<file path="config.mk">
export PLATFORM = asap7
export DESIGN_NAME = hc595_rx
export DESIGN_NICKNAME = d
export VERILOG_FILES = /design/src/rtl/hc595_pkg.sv /design/src/rtl/seg7_decode.sv /design/src/rtl/hc595_rx.sv
export SDC_FILE = /design/constraint.sdc
export NUM_CORES = 1
export LEC_CHECK = 0
export BUFFER_PORTS_ARGS = -buffer_cell BUFx2_ASAP7_75t_R
export CELL_PAD_IN_SITES_DETAIL_PLACEMENT = 1
export CELL_PAD_IN_SITES_GLOBAL_PLACEMENT = 2
export CORE_ASPECT_RATIO = 0.5
export CORE_UTILIZATION = 40
export CORNER = WC
export DETAILED_ROUTE_END_ITERATION = 10
export PLACE_DENSITY_LB_ADDON = 0.1
export SLEW_MARGIN = 25
export SYNTH_ARGS = -nofsm -noshare
export SYNTH_HDL_FRONTEND = slang
export SYNTH_SLANG_ARGS = --single-unit
</file>
<file path="constraint.sdc">
# times in ps, capacitances in fF
create_clock -name clk -period 610 [get_ports clk]
set_clock_uncertainty 5 [all_clocks]
set_input_delay 91.5 -clock clk [delete_from_list [all_inputs] [get_ports clk]]
set_output_delay 91.5 -clock clk [all_outputs]
set_load 10 [all_outputs]
</file>
<file path="src/rtl/hc595_pkg.sv">
// Shared constants and types for the 74HC595 display-link receiver and any
// other consumer of active-low 7-segment glyphs.
package hc595_pkg;

  localparam int SEG_W  = 8;
  localparam int SEL_W  = 8;
  localparam int DIGITS = 8;

  // Index of each link wire inside the packed synchroniser vector.
  localparam int LINK_DIO   = 0;
  localparam int LINK_SRCLK = 1;
  localparam int LINK_RCLK  = 2;
  localparam int LINK_N     = 3;

  // Active-low glyphs, bit7 = dp (off), bits6:0 = g..a.
  localparam logic [SEG_W-1:0] SEG_0 = 8'hC0;
  localparam logic [SEG_W-1:0] SEG_1 = 8'hF9;
  localparam logic [SEG_W-1:0] SEG_2 = 8'hA4;
  localparam logic [SEG_W-1:0] SEG_3 = 8'hB0;
  localparam logic [SEG_W-1:0] SEG_4 = 8'h99;
  localparam logic [SEG_W-1:0] SEG_5 = 8'h92;
  localparam logic [SEG_W-1:0] SEG_6 = 8'h82;
  localparam logic [SEG_W-1:0] SEG_7 = 8'hF8;
  localparam logic [SEG_W-1:0] SEG_8 = 8'h80;
  localparam logic [SEG_W-1:0] SEG_9 = 8'h90;
  localparam logic [SEG_W-1:0] SEG_A = 8'h88;
  localparam logic [SEG_W-1:0] SEG_B = 8'h83;
  localparam logic [SEG_W-1:0] SEG_C = 8'hC6;
  localparam logic [SEG_W-1:0] SEG_D = 8'hA1;
  localparam logic [SEG_W-1:0] SEG_E = 8'h86;
  localparam logic [SEG_W-1:0] SEG_F = 8'h8E;

  typedef logic [SEG_W+SEL_W-1:0] link_word_t;

  function automatic logic is_one_hot(input logic [SEL_W-1:0] v);
    return (v != '0) && ((v & (v - 1'b1)) == '0);
  endfunction

endpackage

</file>
<file path="src/rtl/seg7_decode.sv">
// Combinational inverse of the hex 7-segment font: maps segments g..a
// (active-low, dp excluded) back to a nibble, with hit low for non-glyphs.
module seg7_decode
  import hc595_pkg::*;
(
  input  logic [6:0] seg,
  output logic [3:0] nibble,
  output logic       hit
);

  always_comb begin
    nibble = 4'h0;
    hit    = 1'b1;
    case (seg)
      SEG_0[6:0]: nibble = 4'h0;
      SEG_1[6:0]: nibble = 4'h1;
      SEG_2[6:0]: nibble = 4'h2;
      SEG_3[6:0]: nibble = 4'h3;
      SEG_4[6:0]: nibble = 4'h4;
      SEG_5[6:0]: nibble = 4'h5;
      SEG_6[6:0]: nibble = 4'h6;
      SEG_7[6:0]: nibble = 4'h7;
      SEG_8[6:0]: nibble = 4'h8;
      SEG_9[6:0]: nibble = 4'h9;
      SEG_A[6:0]: nibble = 4'hA;
      SEG_B[6:0]: nibble = 4'hB;
      SEG_C[6:0]: nibble = 4'hC;
      SEG_D[6:0]: nibble = 4'hD;
      SEG_E[6:0]: nibble = 4'hE;
      SEG_F[6:0]: nibble = 4'hF;
      default:    hit    = 1'b0;
    endcase
  end

endmodule

</file>
<file path="src/rtl/hc595_rx.sv">
// Receiver for the 74HC595 DIO/SRCLK/RCLK display link: rebuilds the latched
// seg/sel bytes and the 8-digit hex word. HC595_RX_GLITCH_FILTER_EN adds a
// 3-sample glitch filter on every link wire.
module hc595_rx
  import hc595_pkg::*;
#(
  parameter int CNT_W = 5
) (
  input  logic                clk,
  input  logic                reset,
  input  logic                DIO,
  input  logic                SRCLK,
  input  logic                RCLK,
  output logic [SEG_W-1:0]    seg,
  output logic [SEL_W-1:0]    sel,
  output logic                latch_valid,
  output logic [4*DIGITS-1:0] disp_data,
  output logic [DIGITS-1:0]   digit_valid,
  output logic                frame_done,
  output logic                len_err,
  output logic                sel_err,
  output logic                dec_err
);

  logic [LINK_N-1:0]            link_raw;
  logic [LINK_N-1:0]            link_lvl;
  logic [LINK_N-1:1]            link_rise;
  logic                         srclk_rise;
  logic                         rclk_rise;

  assign link_raw = {RCLK, SRCLK, DIO};

  genvar gi;
  for (gi = 0; gi < LINK_N; gi++) begin : g_sync
    logic s1, s2;

    always_ff @(posedge clk or negedge reset) begin
      if (!reset) begin
        s1 <= 1'b0;
        s2 <= 1'b0;
      end else begin
        s1 <= link_raw[gi];
        s2 <= s1;
      end
    end

`ifdef HC595_RX_GLITCH_FILTER_EN
    // hold is both the filtered level and the edge-detect history.
    logic q1, q2, hold;

    always_ff @(posedge clk or negedge reset) begin
      if (!reset) begin
        q1   <= 1'b0;
        q2   <= 1'b0;
        hold <= 1'b0;
      end else begin
        q1   <= s2;
        q2   <= q1;
        hold <= link_lvl[gi];
      end
    end

    assign link_lvl[gi] = (s2 == q1 && q1 == q2) ? s2 : hold;

    if (gi != LINK_DIO) begin : g_edge
      assign link_rise[gi] = link_lvl[gi] & ~hold;
    end
`else
    assign link_lvl[gi] = s2;

    if (gi != LINK_DIO) begin : g_edge
      logic hist;

      always_ff @(posedge clk or negedge reset) begin
        if (!reset) hist <= 1'b0;
        else        hist <= link_lvl[gi];
      end

      assign link_rise[gi] = link_lvl[gi] & ~hist;
    end
`endif
  end

  assign srclk_rise = link_rise[LINK_SRCLK];
  assign rclk_rise  = link_rise[LINK_RCLK];

  link_word_t       shreg;
  logic [CNT_W-1:0] bitcnt;

  // Latch reads shreg before this cycle's shift, as the real 74HC595 does.
  always_ff @(posedge clk or negedge reset) begin
    if (!reset) begin
      shreg       <= '0;
      bitcnt      <= '0;
      seg         <= '0;
      sel         <= '0;
      latch_valid <= 1'b0;
      len_err     <= 1'b0;
    end else begin
      latch_valid <= 1'b0;
      len_err     <= 1'b0;
      if (rclk_rise) begin
        {seg, sel}  <= shreg;
        latch_valid <= 1'b1;
        len_err     <= (bitcnt != CNT_W'(16));
      end
      if (srclk_rise) begin
        shreg <= {shreg[SEG_W+SEL_W-2:0], link_lvl[LINK_DIO]};
      end
      if (rclk_rise) begin
        bitcnt <= srclk_rise ? CNT_W'(1) : '0;
      end else if (srclk_rise && bitcnt != {CNT_W{1'b1}}) begin
        bitcnt <= bitcnt + CNT_W'(1);
      end
    end
  end

  logic [3:0]        dec_nibble;
  logic              dec_hit;
  logic [2:0]        sel_idx;
  logic [DIGITS-1:0] dv_base;
  logic [DIGITS-1:0] dv_new;

  seg7_decode u_decode (
    .seg    (seg[6:0]),
    .nibble (dec_nibble),
    .hit    (dec_hit)
  );

  always_comb begin
    sel_idx = '0;
    for (int i = 0; i < DIGITS; i++) begin
      if (sel[i]) sel_idx = 3'(i);
    end
  end

  // A completed frame is cleared before any new digit is merged in.
  assign dv_base = (digit_valid == '1) ? '0 : digit_valid;
  assign dv_new  = dv_base | sel;

  always_ff @(posedge clk or negedge reset) begin
    if (!reset) begin
      disp_data   <= '0;
      digit_valid <= '0;
      frame_done  <= 1'b0;
      sel_err     <= 1'b0;
      dec_err     <= 1'b0;
    end else begin
      frame_done <= 1'b0;
      sel_err    <= 1'b0;
      dec_err    <= 1'b0;
      digit_valid <= dv_base;
      if (latch_valid) begin
        if (!is_one_hot(sel)) begin
          sel_err <= 1'b1;
        end else if (!dec_hit) begin
          dec_err <= 1'b1;
        end else begin
          disp_data[{sel_idx, 2'b00} +: 4] <= dec_nibble;
          digit_valid <= dv_new;
          frame_done  <= (dv_new == '1);
        end
      end
    end
  end

endmodule

</file>
; ---- Yosys cells after proc, flatten, opt, wreduce, memory -nomap -nowiden
; Index checks and enable logic that the tools add are counted.
; W data, S select, Z words.
[totals]
regBits = 90
output_inout_bits = 61
[classes]
n_addsub = 3
eq_ne = 19
shift = 2
mux = 27
n_bitwise = 6
reduce_logical = 8
[ops]
columns = cell, count
row1 = $pmux W4 S15, 1
row2 = $bwmux W32, 1
row3 = $mux W8, 4
row4 = $shift A4 B7 Y32 const A, 1
row5 = $shiftx A4 B7 Y32, 1
row6 = $eq A7 B7 Y1 const B, 4
row7 = $eq A7 B5 Y1 const B, 3
row8 = $eq A7 B6 Y1 const B, 3
row9 = $eq A8 B8 Y1 const B, 2
row10 = $reduce_or A16 Y1, 1
row11 = $eq A7 B2 Y1 const B, 2
row12 = $eq A7 B4 Y1 const B, 2
row13 = $mux W1, 13
row14 = $mux W3, 4
row15 = $mux W5, 2
row16 = $ne A5 B5 Y1 const B, 2
row17 = $and A8 B8 Y8, 1
row18 = $logic_not A8 Y1, 1
row19 = $or A8 B8 Y8, 1
row20 = $reduce_bool A8 Y1, 1
row21 = $sub A8 B1 Y8 const B, 1
row22 = $eq A7 B3 Y1 const B, 1
row23 = $logic_not A7 Y1, 1
row24 = $neg A5 Y7, 1
row25 = 7 further kinds, 11

; ---- Depth between registers and ports, before layout
; Gate-level depths: netlist of the first run.
[depth]
word_depth = 10
mapped_depth = 11
ltp_nobuf = 7

; ---- Modules after synthesis
; From an unflattened synthesis of the first run, not the netlist that was laid out.
[unflattened]
hier_cells = 456
area_unflattened_um2 = 66.383
[modules_own_cells]
columns = mod, instances, cells_per_inst, area_per_inst_um2, seq_area_each_um2
row1 = hc595_rx, 1, 405, 61.440, 34.117
row2 = seg7_decode, 1, 51, 4.943, 0.000

; ---- Least setup slack after synthesis of the first run
; No wires, ideal clock.
[synth_timing]
kind = register -> register
start = register seg[0]
end = register disp_data[25]
setup_ps = 33.6
arrival_time_ps = 545.3
required_ps = 571.4
slack_ps = 26.2
stages_incl_launch_ff = 10
period_less_slack_ps = 583.8
cell_sequence = DFFASRHQNx1 BUFx6f INVx1 AND5x1 AOI211x1 AND3x1 BUFx4f AOI211x1 AND3x1 OR2x2
[synth_between]
elab_chain_len = 4
[synth_rtl]
columns = item, line_no
row1 = start: declaration, hc595_rx.sv:14  ; output logic [SEG_W-1:0] seg,
row2 = start signal: assignment, hc595_rx.sv:103  ; {seg, sel} <= shreg;
row3 = "$eq A7 B4 Y1, or another cell as far along", seg7_decode.sv:14  ; case (seg)
row4 = $pmux W4 S15 / $reduce_or A16 Y1 (equally long branches), --
row5 = $shiftx A4 B7 Y32 / $mux W1 (equally long branches), "hc595_rx.sv:159, seg7_decode.sv:14"
row6 = $bwmux W32 / $reduce_and A3 Y1 (equally long branches), --
row7 = end signal: indexed assignment, hc595_rx.sv:159  ; disp_data[{sel_idx, 2'b00} +: 4] <= dec_nibble;
row8 = end: declaration, hc595_rx.sv:17  ; output logic [4*DIGITS-1:0] disp_data,
; Parallel ways exist; a longest one is shown, timed or not.
; A chain may end at the register's enable or synchronous reset.

; ---- Final worst setup path of the first run
[layout_timing]
start = register seg[5]
end = register disp_data[10]
; Same word-level chain as after synthesis.

==> results.ini, run 1 <==
[status]
status=completed

[sta]
rsz0062_at_grt=false
period_share_pct=95.87
worstMarginPinSlew_ps=207.2
setup_tns_ps=0
relSlewSlack_pct=35.25
report.final.slew_viol_count=0
setup_viol=0
fin_crit_ps=584.8
setup_slack_ps=25.18
whs_ps=9.268
finalHoldViolations=0
timing.fmax_mhz=1710

[logic_synthesis]
synth_xor_area_share_pct=0.4608
synth_area_leaders=DFFASRHQNx1, OA21x2, NAND2x1
synth_top_area_share_pct=49.02
synth_compound_area_share_pct=20.34
synth_comb_area_leader=simple AND/OR/NAND/NOR gates
synthCells=479
synth_seq_area_share_pct=49.02
synth_top_area_cell=DFFASRHQNx1
synthSimpleGateAreaFrac_pct=21.47
syn_avg_cell_area_um2=0.1453
ys_ff_latch=90
ys_warn_count=1
synthAdderAreaFrac_pct=0.1885
synthesis.area_um2=69.61
ys_types=34

[power_and_ir_drop]
ir_drop_v=0.001121
switchingPower_uw=122.6
internal_power_uw=182.2
swShare_pct=40.11
power_leakage_nw=890.1
cellPowerDensity_nw_per_um2=3715
clkPwrFrac_pct=28.0
power_frac_seq_pct=42.1
power.share.combinational_pct=29.9

[floorplan]
initial_utilization_pct=40.82
dieArea_um2=234.0
rows=34
die_x_um=20.66
die_h_um=11.33
io-pin-count=66
core_um2=170.5

[global_route]
grt_max_degree=55
grt_pass1_vias=4492
grt_pass1_wl_um=2314
overflow=0
globalRouteTotalUtil_pct=7.852

[drt]
wl_um=1450
m2_length_um=676
wl_m3_um=667
vias_per_cell=6.726
drt_iter0_drc=96
drtAntennaViolNets=0
routedWlPerCell_um=2.019
post-route-drc-count=0
wl_m4_um=67
dr.pass1.iters=3
vias=4829

[setup_path]
arrival_ps=670
cp_max_fo=8
startpoint=seg[5]
rr_startpoint=seg[5]
reg2regPathDepth=7
r2r_slack_ps=25
start_kind=flop
endpoint=disp_data[10]
critPathCaptureType=flop
critical_path_class=flop to flop
required_ps=695
rr_endpoint=disp_data[10]

[placement]
dp_slack_ps=36.51
io_buffers=65
routabilityCongestion=0.5385
dpl-instance-area_um2=79.11
dp_hpwl_um=1073

[final_layout]
fin_util_pct=48.26
final_area_um2=82.29
n_antenna_cell=0
drive_gt1_share_pct=31.08
syn_to_final_growth_pct=18.22
fillers=1147
num-nets-final=650

[clocking]
clk_pin_slew_ps=43
cts_tree=built
cts.sinks=90
cts_htree_levels=3
cts_root_buf=BUFx4
clk_latency_ps=97
cts_buffers=9
clockBufferDepth=2

[run]
drv_cap=0

[min_path]
hold_path_class=primary input to flop

[cells in the final DEF (no fill, tap or decap), types with 2 or more instances in the layout]
| cell type | count |
|---|---|
| AND4x1 | 7 |
| OA21x2 | 51 |
| NOR2x1 | 14 |
| NAND3x1 | 3 |
| OR2x2 | 4 |
| TIEHIx1 | 90 |
| AND2x2 | 18 |
| AOI211x1 | 2 |
| INVx1 | 64 |
| BUFx2 | 88 |
| BUFx6f | 3 |
| INVx2 | 7 |
| OAI21x1 | 7 |
| OR4x1 | 13 |
| OR3x1 | 19 |
| AO31x2 | 2 |
| OAI22x1 | 8 |
| BUFx8 | 2 |
| NAND2x1 | 46 |
| DFFASRHQNx1 | 90 |
| INVx4 | 2 |
| AOI21x1 | 31 |
| AO21x1 | 16 |
| BUFx4 | 10 |
| OR5x1 | 5 |
| AND3x1 | 29 |
| AO211x2 | 3 |
| AND5x1 | 4 |
[registers in the layout (all words and copies together) (netlist names)]
signal / flops
g_sync.s2: 3
latch_valid: 1
frame_done: 1
seg: 8
bitcnt: 5
dec_err: 1
g_sync.s1: 3
shreg: 16
len_err: 1
sel_err: 1
sel: 8
g_sync.g_edge.hist: 2
disp_data: 32
digit_valid: 8
[layout make-up]
class | instances | area [um2] | share of cell area [%]
Sequential cell | 90 | 34.12 | 41.46
Multi-Input combinational cell | 288 | 29.55 | 35.91
Timing Repair Buffer | 95 | 7.625 | 9.266
Tie cell | 90 | 3.937 | 4.784
Inverter | 71 | 3.208 | 3.898
Tap cell | 68 | 1.983 | 2.410
Clock buffer | 12 | 1.473 | 1.790
Clock inverter | 4 | 0.3937 | 0.4784
[worst min-delay path by stage]
stage,cells past startpoint,startpoint,slack (ps),endpoint
floorplan,0,reset,58,bitcnt[0]
global placement,1,g_sync[0].s1,63,g_sync[0].s2
detailed placement,1,g_sync[1].s1,65,g_sync[1].s2
CTS,2,DIO,3,g_sync[0].s1
global route,2,SRCLK,0.2,g_sync[1].s1
finish,2,SRCLK,9,g_sync[1].s1
[cell usage after synthesis (all sizes together)]
| master | number |
|---|---|
| AND5 | 4 |
| DFFASRHQN | 90 |
| OR3 | 19 |
| AND2 | 18 |
| OA31 | 1 |
| INV | 71 |
| MAJ | 1 |
| XNOR2 | 1 |
| OAI22 | 8 |
| AO211 | 3 |
| AO31 | 2 |
| TIEHI | 1 |
| NOR2 | 14 |
| AND4 | 7 |
| XOR2 | 1 |
| NAND3 | 3 |
| AOI211 | 2 |
| OAI21 | 7 |
| AO21 | 17 |
| NAND2 | 46 |
| OR5 | 5 |
| AND3 | 29 |
| AOI21 | 31 |
| OR4 | 13 |
| OA21 | 51 |
| OA211 | 1 |
| BUF | 29 |
| OR2 | 4 |
[worst max-delay path: stages, from the launching register on]
cell	delay, ps
DFFASRHQNx1	126
OR2x2	57
OR5x1	78
OA211x2	66
AND3x1	59
AND2x2	65
OR4x1	75
OA21x2	44
[metal layers]
layer / global-route usage [%] / share of wire, % / vias up
M1: - / - / 1840
M2: 19.70 / 47 / 2783
M3: 14.68 / 46 / 159
M4: 2.282 / 4.6 / 47
M5: 1.762 / 2.6 / 0
M6: 0 / 0 / 0
M7: 0 / 0 / -
[power by group through the flow]
stage / clock network, mW / registers (mW) / logic, mW
2_1_floorplan: 0 / 0.126 / 0.0783
3_3_place_gp: 0 / 0.132 / 0.0894
3_5_place_dp: 0 / 0.132 / 0.0898
4_1_cts: 0.0876 / 0.129 / 0.0902
5_1_grt: 0.0915 / 0.130 / 0.0956
6_report: 0.0857 / 0.129 / 0.0913
[timing repair]
| item | 4_1_cts | 5_1_grt |
|---|---|---|
| gates resized for setup | 0 | 0 |
| hold endpoints to repair | 3 | 3 |
| hold buffers | 3 | 3 |
| endpoints found under the setup margin | 0 | 0 |
| setup buffers | 0 | 0 |
[through the flow]
stage | total power [mW] | cells
after floorplan | 0.2047 | 568
after global placement | 0.2211 | 692
after detailed placement | 0.2218 | 692
after CTS | 0.3066 | 711
after global routing | 0.3171 | 718
final | 0.3057 | 718
[kinds of logic after synthesis]
family / count (synthesis)
other: 1
XOR/XNOR: 2
flip-flops: 90
buffers and inverters: 100
adder cells (fa/ha/maj): 1
AO/OA/AOI/OAI: 123
AND/OR/NAND/NOR: 162
Power figures use the tool's default switching activity.
==> run 2: changes to the inputs <==
--- a/config.mk
+++ b/config.mk
@@ -7,9 +7,9 @@
 export LEC_CHECK = 0
 export BUFFER_PORTS_ARGS = -buffer_cell BUFx2_ASAP7_75t_R
 export CELL_PAD_IN_SITES_DETAIL_PLACEMENT = 1
-export CELL_PAD_IN_SITES_GLOBAL_PLACEMENT = 2
+export CELL_PAD_IN_SITES_GLOBAL_PLACEMENT = 1
 export CORE_ASPECT_RATIO = 0.5
-export CORE_UTILIZATION = 40
+export CORE_UTILIZATION = 46
 export CORNER = WC
 export DETAILED_ROUTE_END_ITERATION = 10
 export PLACE_DENSITY_LB_ADDON = 0.1
==> run 2 against run 1 <==
Against the previous run: register-to-register slack better by 3 ps; clock power down 2%; global-route usage up 0.67 points; wire length down 2.1%; utilization up 8.3 points; fmax up 0.46%; final cell count down 1.1%; die area down 11%; sequential power about the same; clock-buffer cell count down 3; combinational power up 2%; via count up 0.97%.
==> results.ini, run 2 (synthesized netlist as in run 1, its figures left out) <==
[status]
status=completed

[drt]
post-route-drc-count=0
vias_per_cell=6.868
wl_um=1419
drtAntennaViolNets=0
wl_m4_um=101
drt_iter0_drc=128
m2_length_um=615
routedWlPerCell_um=1.999
wl_m3_um=665
dr.pass1.iters=4
vias=4876

[setup_path]
cp_max_fo=10
rr_startpoint=seg[3]
arrival_ps=644
critical_path_class=flop to flop
cpMaxStageDelayCell=DFFASRHQNx1
cp_cell_sequence=NAND2x1 -> OR4x1 -> OA211x2 -> AND3x1 -> AO21x1 -> OR5x1 -> OAI21x1
startpoint=seg[3]
start_kind=flop
required_ps=671
critPathCaptureType=flop
max_stage_delay_ps=139

[final_layout]
final_area_um2=82.07
top_register=disp_data
n_antenna_cell=0
reg_top3=disp_data (32), shreg (16)
drive_gt1_share_pct=31.02
final_cell_mix=DFFASRHQNx1, TIEHIx1, BUFx2, INVx1, OA21x2
num-nets-final=648
syn_to_final_growth_pct=17.91
largest_reg_flops=32
finalNonFillerCells=710

[sta]
period_share_pct=95.43
setup_tns_ps=0
rsz0062_at_grt=false
setup_viol=0
worstMarginPinSlew_ps=207.9
fin_crit_ps=582.1
report.final.slew_viol_count=0
relSlewSlack_pct=35.04
finalHoldViolations=0
timing.fmax_mhz=1718

[global_route]
grt_pass1_wl_um=2256
grt_pass1_vias=4416
grt_max_degree=58
globalRouteTotalUtil_pct=8.520
overflow=0

[run]
drv_cap=0

[placement]
dp_hpwl_um=1058
dpl-instance-area_um2=78.83
place_inst=682
io_buffers=65
routabilityCongestion=0.5576

[min_path]
hold_path_class=primary input to async pin

[floorplan]
rows=31
core_um2=145.1
die_x_um=19.40
io-pin-count=66
initial_utilization_pct=47.97
dieArea_um2=207.5
die_h_um=10.70

[clocking]
clk_pin_slew_ps=49
cts_buffers=9
cts_root_buf=BUFx4
clockBufferDepth=2
clk_latency_ps=100
cts_htree_levels=3
cts_tree=built
cts.sinks=90

[power_and_ir_drop]
power_leakage_nw=890.5
ir_drop_v=0.001260
cellPowerDensity_nw_per_um2=3710

==> run 2: final cells by class <==
type	instances	area [um2]
multi-input combinational	288	29.57
inverter	71	3.208
fill	1069	63.01
clock buffer	9	0.9185
tap	62	1.808
clock inverter	7	0.8456
tie	90	3.937
sequential	90	34.12
timing repair buffer	93	7.669
==> run 2: path summary, 6_finish.rpt <==
kind | slack [ps] | depth (start not counted) | end
worst max-delay path | 28 | 7 | disp_data[19]
worst min-delay path | 25 | 3 | shreg[13]
worst min register to register | 63 | 1 | g_sync[0].s2
worst max register to register | 28 | 7 | disp_data[19]
max in group asynchronous | 460 | 4 | dec_err
min in group clk | 30 | 3 | g_sync[0].s1
==> run 2: per-layer routing <==
metal	part of all wire, %	GRT usage, %	vias to the layer above
M1	-	-	1836
M7	0	0	-
M3	47	16.24	231
M4	7.1	2.510	47
M5	2.6	1.783	0
M6	0	0	0
M2	43	21.06	2762
==> run 2: power breakdown <==
| part | total, mW | internal (mW) | switching, mW |
|---|---|---|---|
| clock network | 0.0841 | 0.0283 | 0.0557 |
| logic | 0.0927 | 0.0313 | 0.0607 |
| registers | 0.128 | 0.113 | 0.0140 |
| total | 0.304 | 0.173 | 0.130 |
==> run 2: timing repair <==
action | CTS | global route
hold buffers | 3 | 5
gates resized for setup | 0 | 2
endpoints found under the hold margin | 3 | 5
setup buffers | 0 | 2
setup endpoints to repair | 0 | 13
==> run 2: critical path, delay by kind of cell (launching register included) <==
family,cells,cell delay (ps)
simple gates,4,257
compound gates,3,147
flops,1,139
==> run 2: per-stage QoR <==
stage	hold slack, ps	setup WS [ps]	total power, mW	util, %
3_3_place_gp	62.37	23.50	0.2197	54.10
5_1_grt	19.04	7.219	0.3147	56.57
6_report	25.41	27.87	0.3045	56.57
4_1_cts	2.536	10.97	0.3030	55.70
2_1_floorplan	58.25	26.17	0.2047	-
3_5_place_dp	65.25	16.76	0.2212	54.34
==> run 3: changes to the inputs <==
==> constraint.sdc (replaced) <==
# times in ps, capacitances in fF
create_clock -name clk -period 600 [get_ports clk]
set_clock_uncertainty 5 [all_clocks]
set_input_delay 90 -clock clk [delete_from_list [all_inputs] [get_ports clk]]
set_output_delay 90 -clock clk [all_outputs]
set_load 10 [all_outputs]
==> run 3 against run 2 <==
Against the previous run: largest cell class unchanged; fmax increased by 0.34%; sequential power rose by 3%; global-route usage shrank 0.11 points; clock power increased by 2.4%; register-to-register slack got worse by 8 ps; final area decreased by 0.53%.
==> results.ini, run 3 (synthesized netlist as in run 1, its figures left out) <==
[placement]
dp_slack_ps=22.37
dp_hpwl_um=1065
io_buffers=65
routabilityCongestion=0.5493

[drt]
vias=4826
vias_per_cell=6.816
wl_um=1401
post-route-drc-count=0
drt_iter0_drc=99
routedWlPerCell_um=1.979
dr.pass1.iters=4
drtAntennaViolNets=0

[power_and_ir_drop]
power.share.combinational_pct=29.5
swShare_pct=40.58
ir_drop_v=0.001085
clkPwrFrac_pct=27.9
internal_power_uw=182.7
power_leakage_nw=880.1
power_frac_seq_pct=42.6
cellPowerDensity_nw_per_um2=3785
switchingPower_uw=125.4

[floorplan]
dieArea_um2=207.5
io-pin-count=66
initial_utilization_pct=47.97
die_x_um=19.40
rows=31
core_um2=145.1
die_h_um=10.70

[run]
drv_cap=0

[sta]
setup_tns_ps=0
relSlewSlack_pct=36.73
period_share_pct=96.69
setup_viol=0
setup_slack_ps=19.86
fin_crit_ps=580.1
timing.fmax_mhz=1724
finalHoldViolations=0
rsz0062_at_grt=false
worstMarginPinSlew_ps=202.5
report.final.slew_viol_count=0

[clocking]
clk_pin_slew_ps=44
cts_tree=built
cts_htree_levels=3
clockBufferDepth=2
cts_buffers=9
cts.sinks=90
cts_root_buf=BUFx4
clk_latency_ps=97

[global_route]
grt_max_degree=67
grt_pass1_wl_um=2233
globalRouteTotalUtil_pct=8.406
grt_pass1_vias=4574
overflow=0

[final_layout]
drive_gt1_share_pct=30.65
num-nets-final=646
largest_reg_flops=32
reg_top3=disp_data (32), shreg (16)
syn_to_final_growth_pct=17.28
final_cell_mix=DFFASRHQNx1, TIEHIx1, BUFx2, INVx1, OA21x2
top_register=disp_data
fillers=1069
n_antenna_cell=0

[setup_path]
critPathCaptureType=flop
arrival_ps=643
start_kind=flop
cp_max_fo=10
required_ps=663
critical_path_class=flop to flop

[min_path]
hold_path_class=primary input to flop

[status]
status=completed

-- run 3: cell count changes in the layout (fill, tap and decap cells not counted), moves of 2 or more --
cell,change
INVx8,-3
BUFx2,+2
INVx5,-2
BUFx6f,-2
-- run 3: path summary, 6_finish.rpt --
kind                               from             to  slack [ps]  depth (start not counted)
max reg2reg                      seg[3]  disp_data[25]          20                          8
max in group asynchronous         reset  disp_data[24]         436                          4
min                               SRCLK   g_sync[1].s1           8                          2
max                              seg[3]  disp_data[25]          20                          8
min reg2reg                g_sync[1].s1   g_sync[1].s2          63                          1
min in group asynchronous         reset   g_sync[0].s1          14                          2
-- run 3: critical path, cell delays in order (launching register included) --
cell,delay (ps)
DFFASRHQNx1,140
NAND2x1,57
OR4x1,37
OA211x2,44
AND3x1,81
AOI211x1,80
BUFx2,59
NOR2x1,16
OR2x2,31
-- run 3: power groups by stage --
stage	registers (mW)	clock network [mW]	logic (mW)
floorplan	0.128	0	0.0796
global placement	0.134	0	0.0895
detailed placement	0.135	0	0.0901
CTS	0.132	0.0870	0.0904
global route	0.133	0.0906	0.0951
finish	0.132	0.0861	0.0913
-- run 3: cell type report --
class | count | area (um2) | area share [%]
Sequential cell | 90 | 34.12 | 41.79
Multi-Input combinational cell | 288 | 29.55 | 36.20
Timing Repair Buffer | 91 | 7.217 | 8.841
Tie cell | 90 | 3.937 | 4.822
Inverter | 71 | 3.208 | 3.929
Tap cell | 62 | 1.808 | 2.215
Clock buffer | 12 | 1.400 | 1.715
Clock inverter | 4 | 0.3937 | 0.4822
-- run 3: timing repair --
action / in CTS / in global routing
setup buffers: 0 / 0
hold endpoints to repair: 3 / 20
endpoints found under the setup margin: 0 / 2
hold buffers: 3 / 1
resized for setup: 0 / 0
-- run 3: per-layer routing --
metal / global-route usage [%] / vias up / wire length, um
M3: 16.79 / 212 / 674
M5: 1.721 / 0 / 33
M7: 0 / - / 0
M2: 20.07 / 2732 / 595
M1: - / 1832 / -
M4: 2.324 / 50 / 96
M6: 0 / 0 / 0
-- run 3: stage by stage --
stage / instance area [um2] / util [%] / hold WS [ps] / power, mW / std cells
detailed placement: 78.97 / 54.43 / 65.33 / 0.2251 / 686
global route: 81.63 / 56.27 / 1.077 / 0.3184 / 708
finish: 81.63 / 56.27 / 7.771 / 0.3090 / 708
global placement: 78.97 / 54.43 / 62.20 / 0.2239 / 686
floorplan: 73.50 / - / 56.75 / 0.2081 / 568
CTS: 80.98 / 55.81 / 5.206 / 0.3092 / 705
